## config.mk

```make
export PLATFORM = ihp-sg13g2
export DESIGN_NAME = receiver_flat
export DESIGN_NICKNAME = d
export VERILOG_FILES = /design/src/rtl/receiver_pkg.sv /design/src/rtl/receiver_if.sv /design/src/rtl/receiver_sat_counter.sv /design/src/rtl/receiver.sv /design/src/flat_wrapper.sv
export SDC_FILE = /design/constraint.sdc
export NUM_CORES = 1
export LEC_CHECK = 0
export BUFFER_PORTS_ARGS = -buffer_cell sg13g2_buf_4
export CORE_ASPECT_RATIO = 1.4
export CORE_MARGIN = 24
export CORE_UTILIZATION = 55
export CTS_BUF_LIST = sg13g2_buf_16
export CTS_CLUSTER_DIAMETER = 80
export DETAILED_ROUTE_END_ITERATION = 10
export GPL_ROUTABILITY_DRIVEN = 0
export PLACE_DENSITY = 0.86
export SETUP_SLACK_MARGIN = 0.5
export SLEW_MARGIN = 20
export SYNTH_ARGS = -nofsm -noshare
export SYNTH_HDL_FRONTEND = slang
export SYNTH_SLANG_ARGS = --single-unit
```

## constraint.sdc

```tcl
create_clock -name clk -period 1.44 [get_ports clk]
set_input_delay 0.144 -clock clk [delete_from_list [all_inputs] [get_ports clk]]
set_output_delay 0.144 -clock clk [all_outputs]
set_load 0.02 [all_outputs]
```

## src/rtl/receiver_pkg.sv

```systemverilog
// rtl/receiver_pkg.sv - shared reply codes, result and state types for the pulse-link app layer
package skyfi_app_pkg;

  // Reply bytes sent back to the peer transmitter.
  localparam logic [7:0] ACK_CODE  = 8'h06;
  localparam logic [7:0] NACK_CODE = 8'h15;

  typedef enum logic [1:0] {
    ERR_NONE,
    ERR_DECODE,
    ERR_OVERFLOW,
    ERR_ENC_TMO
  } rx_err_t;

  typedef enum logic [2:0] {
    WAIT_RX,
    CONSUME,
    SEND,
    ENC_BUSY,
    ENC_DONE
  } rx_state_t;

  // Only a clean packet is acknowledged; every failure class gets a NACK.
  function automatic logic [7:0] reply_code(rx_err_t cls);
    return (cls == ERR_NONE) ? ACK_CODE : NACK_CODE;
  endfunction

endpackage

```

## src/rtl/receiver_if.sv

```systemverilog
// rtl/receiver_if.sv - Decoder/Encoder handshake bundle seen by the receiver
interface receiver_if #(
  parameter int N_PKT = 8
);

  logic [N_PKT-1:0] data_DEC;
  logic             avail_DEC;
  logic             error_DEC;
  logic             read_DEC;
  logic [N_PKT-1:0] data_ENC;
  logic             start_ENC;
  logic             avail_ENC;

  // Link side: the Decoder/Encoder pair.
  modport master (
    output data_DEC, avail_DEC, error_DEC, avail_ENC,
    input  read_DEC, data_ENC, start_ENC
  );

  // Receiver side.
  modport slave (
    input  data_DEC, avail_DEC, error_DEC, avail_ENC,
    output read_DEC, data_ENC, start_ENC
  );

endinterface

```

## src/rtl/receiver_sat_counter.sv

```systemverilog
// rtl/receiver_sat_counter.sv - event counter that sticks at all-ones
module sat_counter #(
  parameter int W = 16
) (
  input  logic         clk,
  input  logic         rst_n,
  input  logic         inc,
  input  logic         clear,
  output logic [W-1:0] q
);

  // Count up on inc, hold once every bit is set so the value never wraps.
  always_ff @(posedge clk or negedge rst_n) begin
    if (!rst_n) begin
      q <= '0;
    end else if (clear) begin
      q <= '0;
    end else if (inc && (q != '1)) begin
      q <= q + W'(1);
    end
  end

endmodule

```

## src/rtl/receiver.sv

```systemverilog
// rtl/receiver.sv - receive-node responder: latch good packets, ACK/NACK every packet
module receiver
  import skyfi_app_pkg::*;
#(
  parameter int N_PKT       = 8,
  parameter int ENC_TIMEOUT = 1_000_000,
  parameter int CNT_W       = 16
) (
  input  logic             clk,
  input  logic             rst_n,
  input  logic             start,
  output logic             avail,
  output rx_err_t          err_code,
  output logic [N_PKT-1:0] data_out,
  output logic             data_valid,
  input  logic             data_read,
  receiver_if.slave        link,
  output logic [CNT_W-1:0] good_count,
  output logic [CNT_W-1:0] bad_count
);

  // The count only has to reach ENC_TIMEOUT-1 before the FSM bails out.
  localparam int TMO_W = (ENC_TIMEOUT < 2) ? 1 : $clog2(ENC_TIMEOUT);

  rx_state_t        state;
  rx_state_t        state_nxt;
  rx_err_t          cls;
  rx_err_t          cls_now;
  logic [TMO_W-1:0] tmo_cnt;
  logic             in_reply;
  logic             tmo_hit;
  logic             reply_done;
  logic             inc_good;
  logic             inc_bad;

  assign in_reply = (state == SEND) || (state == ENC_BUSY) || (state == ENC_DONE);
  assign tmo_hit  = in_reply && (tmo_cnt == TMO_W'(ENC_TIMEOUT - 1));
  assign inc_good = (state == CONSUME) && (cls_now == ERR_NONE);
  assign inc_bad  = (state == CONSUME) && (cls_now != ERR_NONE);

  // The reply byte is only presented while a reply is in flight.
  assign link.data_ENC = in_reply ? N_PKT'(reply_code(cls)) : '0;

  // Classify the packet on offer; a same-cycle data_read frees the buffer.
  always_comb begin
    cls_now = ERR_NONE;
    if (link.error_DEC) begin
      cls_now = ERR_DECODE;
    end else if (data_valid && !data_read) begin
      cls_now = ERR_OVERFLOW;
    end
  end

  // Next-state and handshake strobes; the reply timeout overrides any progress.
  always_comb begin
    state_nxt      = state;
    avail          = 1'b0;
    link.read_DEC  = 1'b0;
    link.start_ENC = 1'b0;
    reply_done     = 1'b0;
    case (state)
      WAIT_RX: begin
        avail = 1'b1;
        if (start && link.avail_DEC) state_nxt = CONSUME;
      end
      CONSUME: begin
        link.read_DEC = 1'b1;
        state_nxt     = SEND;
      end
      SEND: begin
        if (tmo_hit) begin
          state_nxt = WAIT_RX;
        end else if (link.avail_ENC) begin
          link.start_ENC = 1'b1;
          state_nxt      = ENC_BUSY;
        end
      end
      ENC_BUSY: begin
        if (tmo_hit) state_nxt = WAIT_RX;
        else if (!link.avail_ENC) state_nxt = ENC_DONE;
      end
      ENC_DONE: begin
        if (tmo_hit) begin
          state_nxt = WAIT_RX;
        end else if (link.avail_ENC) begin
          reply_done = 1'b1;
          state_nxt  = WAIT_RX;
        end
      end
      default: state_nxt = WAIT_RX;
    endcase
  end

  // State register.
  always_ff @(posedge clk or negedge rst_n) begin
    if (!rst_n) state <= WAIT_RX;
    else        state <= state_nxt;
  end

  // Cycles spent waiting on the Encoder, restarted for every packet.
  always_ff @(posedge clk or negedge rst_n) begin
    if (!rst_n)                tmo_cnt <= '0;
    else if (state == CONSUME) tmo_cnt <= '0;
    else if (in_reply)         tmo_cnt <= tmo_cnt + TMO_W'(1);
  end

  // Hold the packet class for the reply byte and the final result.
  always_ff @(posedge clk or negedge rst_n) begin
    if (!rst_n)                cls <= ERR_NONE;
    else if (state == CONSUME) cls <= cls_now;
  end

  // Publish the result only once the reply has finished or been abandoned.
  always_ff @(posedge clk or negedge rst_n) begin
    if (!rst_n)          err_code <= ERR_NONE;
    else if (tmo_hit)    err_code <= ERR_ENC_TMO;
    else if (reply_done) err_code <= cls;
  end

  // One-entry app buffer: a new good packet beats a concurrent read.
  always_ff @(posedge clk or negedge rst_n) begin
    if (!rst_n) begin
      data_out   <= '0;
      data_valid <= 1'b0;
    end else if (inc_good) begin
      data_out   <= link.data_DEC;
      data_valid <= 1'b1;
    end else if (data_read) begin
      data_valid <= 1'b0;
    end
  end

  sat_counter #(.W(CNT_W)) u_good_cnt (
    .clk   (clk),
    .rst_n (rst_n),
    .inc   (inc_good),
    .clear (1'b0),
    .q     (good_count)
  );

  sat_counter #(.W(CNT_W)) u_bad_cnt (
    .clk   (clk),
    .rst_n (rst_n),
    .inc   (inc_bad),
    .clear (1'b0),
    .q     (bad_count)
  );

endmodule

```

## src/flat_wrapper.sv

```systemverilog
// flat-port wrapper written by rule: the top's interface ports become plain ports
module receiver_flat import skyfi_app_pkg::*;
#(
  parameter int N_PKT       = 8,
  parameter int ENC_TIMEOUT = 1_000_000,
  parameter int CNT_W       = 16
)
  (clk, rst_n, start, avail, err_code, data_out, data_valid, data_read, good_count, bad_count, link_data_DEC, link_avail_DEC, link_error_DEC, link_avail_ENC, link_read_DEC, link_data_ENC, link_start_ENC);
  receiver_if #(.N_PKT(N_PKT)) link_i ();
  input  logic clk;
  input  logic rst_n;
  input  logic start;
  output logic avail;
  output rx_err_t err_code;
  output logic [N_PKT-1:0] data_out;
  output logic data_valid;
  input  logic data_read;
  output logic [CNT_W-1:0] good_count;
  output logic [CNT_W-1:0] bad_count;
  input wire logic [$bits(link_i.data_DEC)-1:0] link_data_DEC;
  input wire logic [$bits(link_i.avail_DEC)-1:0] link_avail_DEC;
  input wire logic [$bits(link_i.error_DEC)-1:0] link_error_DEC;
  input wire logic [$bits(link_i.avail_ENC)-1:0] link_avail_ENC;
  output wire logic [$bits(link_i.read_DEC)-1:0] link_read_DEC;
  output wire logic [$bits(link_i.data_ENC)-1:0] link_data_ENC;
  output wire logic [$bits(link_i.start_ENC)-1:0] link_start_ENC;
  assign link_i.data_DEC = link_data_DEC;
  assign link_i.avail_DEC = link_avail_DEC;
  assign link_i.error_DEC = link_error_DEC;
  assign link_i.avail_ENC = link_avail_ENC;
  assign link_read_DEC = link_i.read_DEC;
  assign link_data_ENC = link_i.data_ENC;
  assign link_start_ENC = link_i.start_ENC;
  receiver #(.N_PKT(N_PKT), .ENC_TIMEOUT(ENC_TIMEOUT), .CNT_W(CNT_W)) u_core (.clk(clk), .rst_n(rst_n), .start(start), .avail(avail), .err_code(err_code), .data_out(data_out), .data_valid(data_valid), .data_read(data_read), .link(link_i), .good_count(good_count), .bad_count(bad_count));
endmodule
```

==> results.ini <==
[setup_path]
cp-start-kind=register
worstPathMaxFanout=4
crit_type=reg -> reg
cp-end-kind=register
cp.required_ns=1.53
worst_ep_arrival_time_ns=1.45

[synthesis]
synthTopCellsByCount=dfrbpq_1, xnor2_1, nand3_1, nand2_1, nor2_1
ys_seq_area_frac=0.551
yosys.area.top_type=dfrbpq_1
synth_seq_cells=68
yosysWarnings=1
synth_top_flop_cell=dfrbpq_1
synth.distinct_cells=34
synth_most_common_cell=dfrbpq_1
avgSynthCellArea_um2=18.7
ys_top_cells_by_area=dfrbpq_1, xnor2_1, nand3_1
syn_inst=324
synth_top_area_share=0.551
netlist_area_um2=6050

[die]
fp.dieH_um=172
core_area_um2=10700
die_area_um2=23500
nWellTaps=0
rows=32
die_x_um=137
initial_utilization=0.566
ios=69

[finish]
fillCellCount=290
final_area_um2=9260
area_growth_pct=53.2
n_antenna_cell=0
layout.nets=520
drive_gt1_frac=0.407

[global_route]
metal2_usage=0.241
antenna_found_initial=0
grt_pass1_wl_um=21900
grt_use_total=0.0859
grt_max_degree=17
use_metal4=0.00416
use_metal3=0.113
grt_pass1_vias=3128
top_usage_layer=Metal2
grt-ovfl-total=0

[sta]
fin_crit_ns=1.36
rsz0062_at_grt=true
tightest_slew_ns=0.274
final_max_slew_viol_count=0
hold-worst-slack_ns=0.0844
clock_skew_ns=0.00462
drv_fanout=1
slew_headroom=0.891
hold_violations=0
fin_crit_sh=0.944
max_freq_mhz=735
finalSetupViolations=0

[clock_tree]
cts_tree=built
htree_num_levels=4
cts_buffers=17
cts_sinks=68
clkLatencyLatePin_ns=0.21
cts-root-buf=buf_16
clock_path_buffers=2
path_clk_slew_ns=0.03

[placement]
place_area_um2=7190
place.port_buffers=64
place_hpwl_um=9090

[detailed_routing]
drtPass1Iterations=4
vias_per_cell=6.53
drt-initial-drc-count=308
wl_um=17500
drc=0
vias=3380
wire_per_inst_um=33.8
ant_nets=0

[power]
p_leak_nw=198
vdd_drop_max_mv=7.34
power.density_nw_per_um2=901

[run_status]
status=finished with violations
violations=fanout limit

[min_path]
hold_class=in -> reg

[job]
cap_violations=0

## area by class of cell
type                    instances  area [µm²]  share of cell area
clock buffers                  17         771              0.0833
inverters                      11        81.6             0.00881
repair buffers                172        2160               0.234
flip-flops and latches         68        3380               0.365
multi-input cells             231        2750               0.297
clock inverters                15        81.6             0.00881
tie cells                       4        29.0             0.00313
## repair_timing
| action | CTS | global route |
|---|---|---|
| pin swaps | 35 | 37 |
| setup buffers | 56 | 25 |
| hold buffers | 0 | 0 |
| resized for setup | 59 | 48 |
| endpoints found under the setup margin | 73 | 75 |
## placed cells by master (no fill, tap or decap), types with 7 or more instances in the layout
cell type and instances:
and2_1 12, buf_1 63, buf_16 19, buf_2 25, buf_4 60, buf_8 22
dfrbpq_1 41, dfrbpq_2 27, inv_1 22, mux2_1 7, mux2_2 7, nand2_1 14
nand2_2 11, nand3_1 28, nand4_1 20, nor2_1 17, nor2_2 8, nor3_2 8
nor4_2 11, o21ai_1 13, xnor2_1 31, xor2_1 10
## metal layers
layer / wire, µm / share of wire / up-vias
Metal1: - / - / 1552
Metal2: 9690 / 0.55 / 1597
Metal3: 5870 / 0.33 / 229
Metal4: 1950 / 0.11 / 2
Metal5: 12 / 0.00068 / -
## logic make-up after synthesis
logic type / after synthesis / share of synthesized area
other cells: 1 / 0.00120
compound gates: 23 / 0.0354
flops: 68 / 0.551
mux: 14 / 0.0441
xor+xnor: 41 / 0.0984
buf+inv: 24 / 0.0270
simple gates: 153 / 0.243
## sequential cells by signal, summed over array words and instances (netlist names)
name                 count
u_core.tmo_cnt          20
u_core.u_bad_cnt.q      16
u_core.u_good_cnt.q     16
u_core.data_out          8
u_core.state             3
u_core.cls               2
u_core.err_code          2
u_core.data_valid        1
## where the power goes
group,total [mW],internal (mW),switching [mW]
Combinational,2.60,1.41,1.19
Sequential,3.30,3.08,0.219
Clock,2.44,1.73,0.713
## critical path, cell delays in order, from the launching register on
cell      delay (ns)
dfrbpq_2        0.19
nand4_1         0.17
buf_1           0.13
buf_8           0.09
nor4_2          0.18
nand4_1         0.18
a21o_1          0.17
mux2_1          0.14
## stage by stage
| step | cells | power (mW) | worst slack (ns) | utilization | TNS [ns] |
|---|---|---|---|---|---|
| 2_1_floorplan | 327 | 4.13 | 0.297 | - | 0 |
| 3_3_place_gp | 405 | 4.73 | 0.220 | 0.673 | 0 |
| 3_5_place_dp | 405 | 4.79 | 0.179 | 0.673 | 0 |
| 4_1_cts | 493 | 7.64 | 0.163 | 0.819 | 0 |
| 5_1_grt | 518 | 8.63 | -0.0401 | 0.867 | -0.0697 |
| 6_report | 518 | 8.35 | 0.0802 | 0.867 | 0 |
## final timing paths
path / startpoint / to / slack, ns / depth (start not counted)
min in group asynchronous: rst_n / u_core.u_good_cnt.q[8]$_DFFE_PN0P_ / 0.29 / 2
min: link_avail_ENC / u_core.state[2]$_DFFE_PN0P_ / 0.08 / 2
max reg2reg: u_core.tmo_cnt[5]$_DFFE_PN0P_ / u_core.tmo_cnt[17]$_DFFE_PN0P_ / 0.08 / 7
max in group asynchronous: rst_n / u_core.u_bad_cnt.q[13]$_DFFE_PN0P_ / 0.75 / 3
max: u_core.tmo_cnt[5]$_DFFE_PN0P_ / u_core.tmo_cnt[17]$_DFFE_PN0P_ / 0.08 / 7
min reg2reg: u_core.u_bad_cnt.q[10]$_DFFE_PN0P_ / u_core.u_bad_cnt.q[10]$_DFFE_PN0P_ / 0.30 / 1
Power figures use the tool's default switching activity.
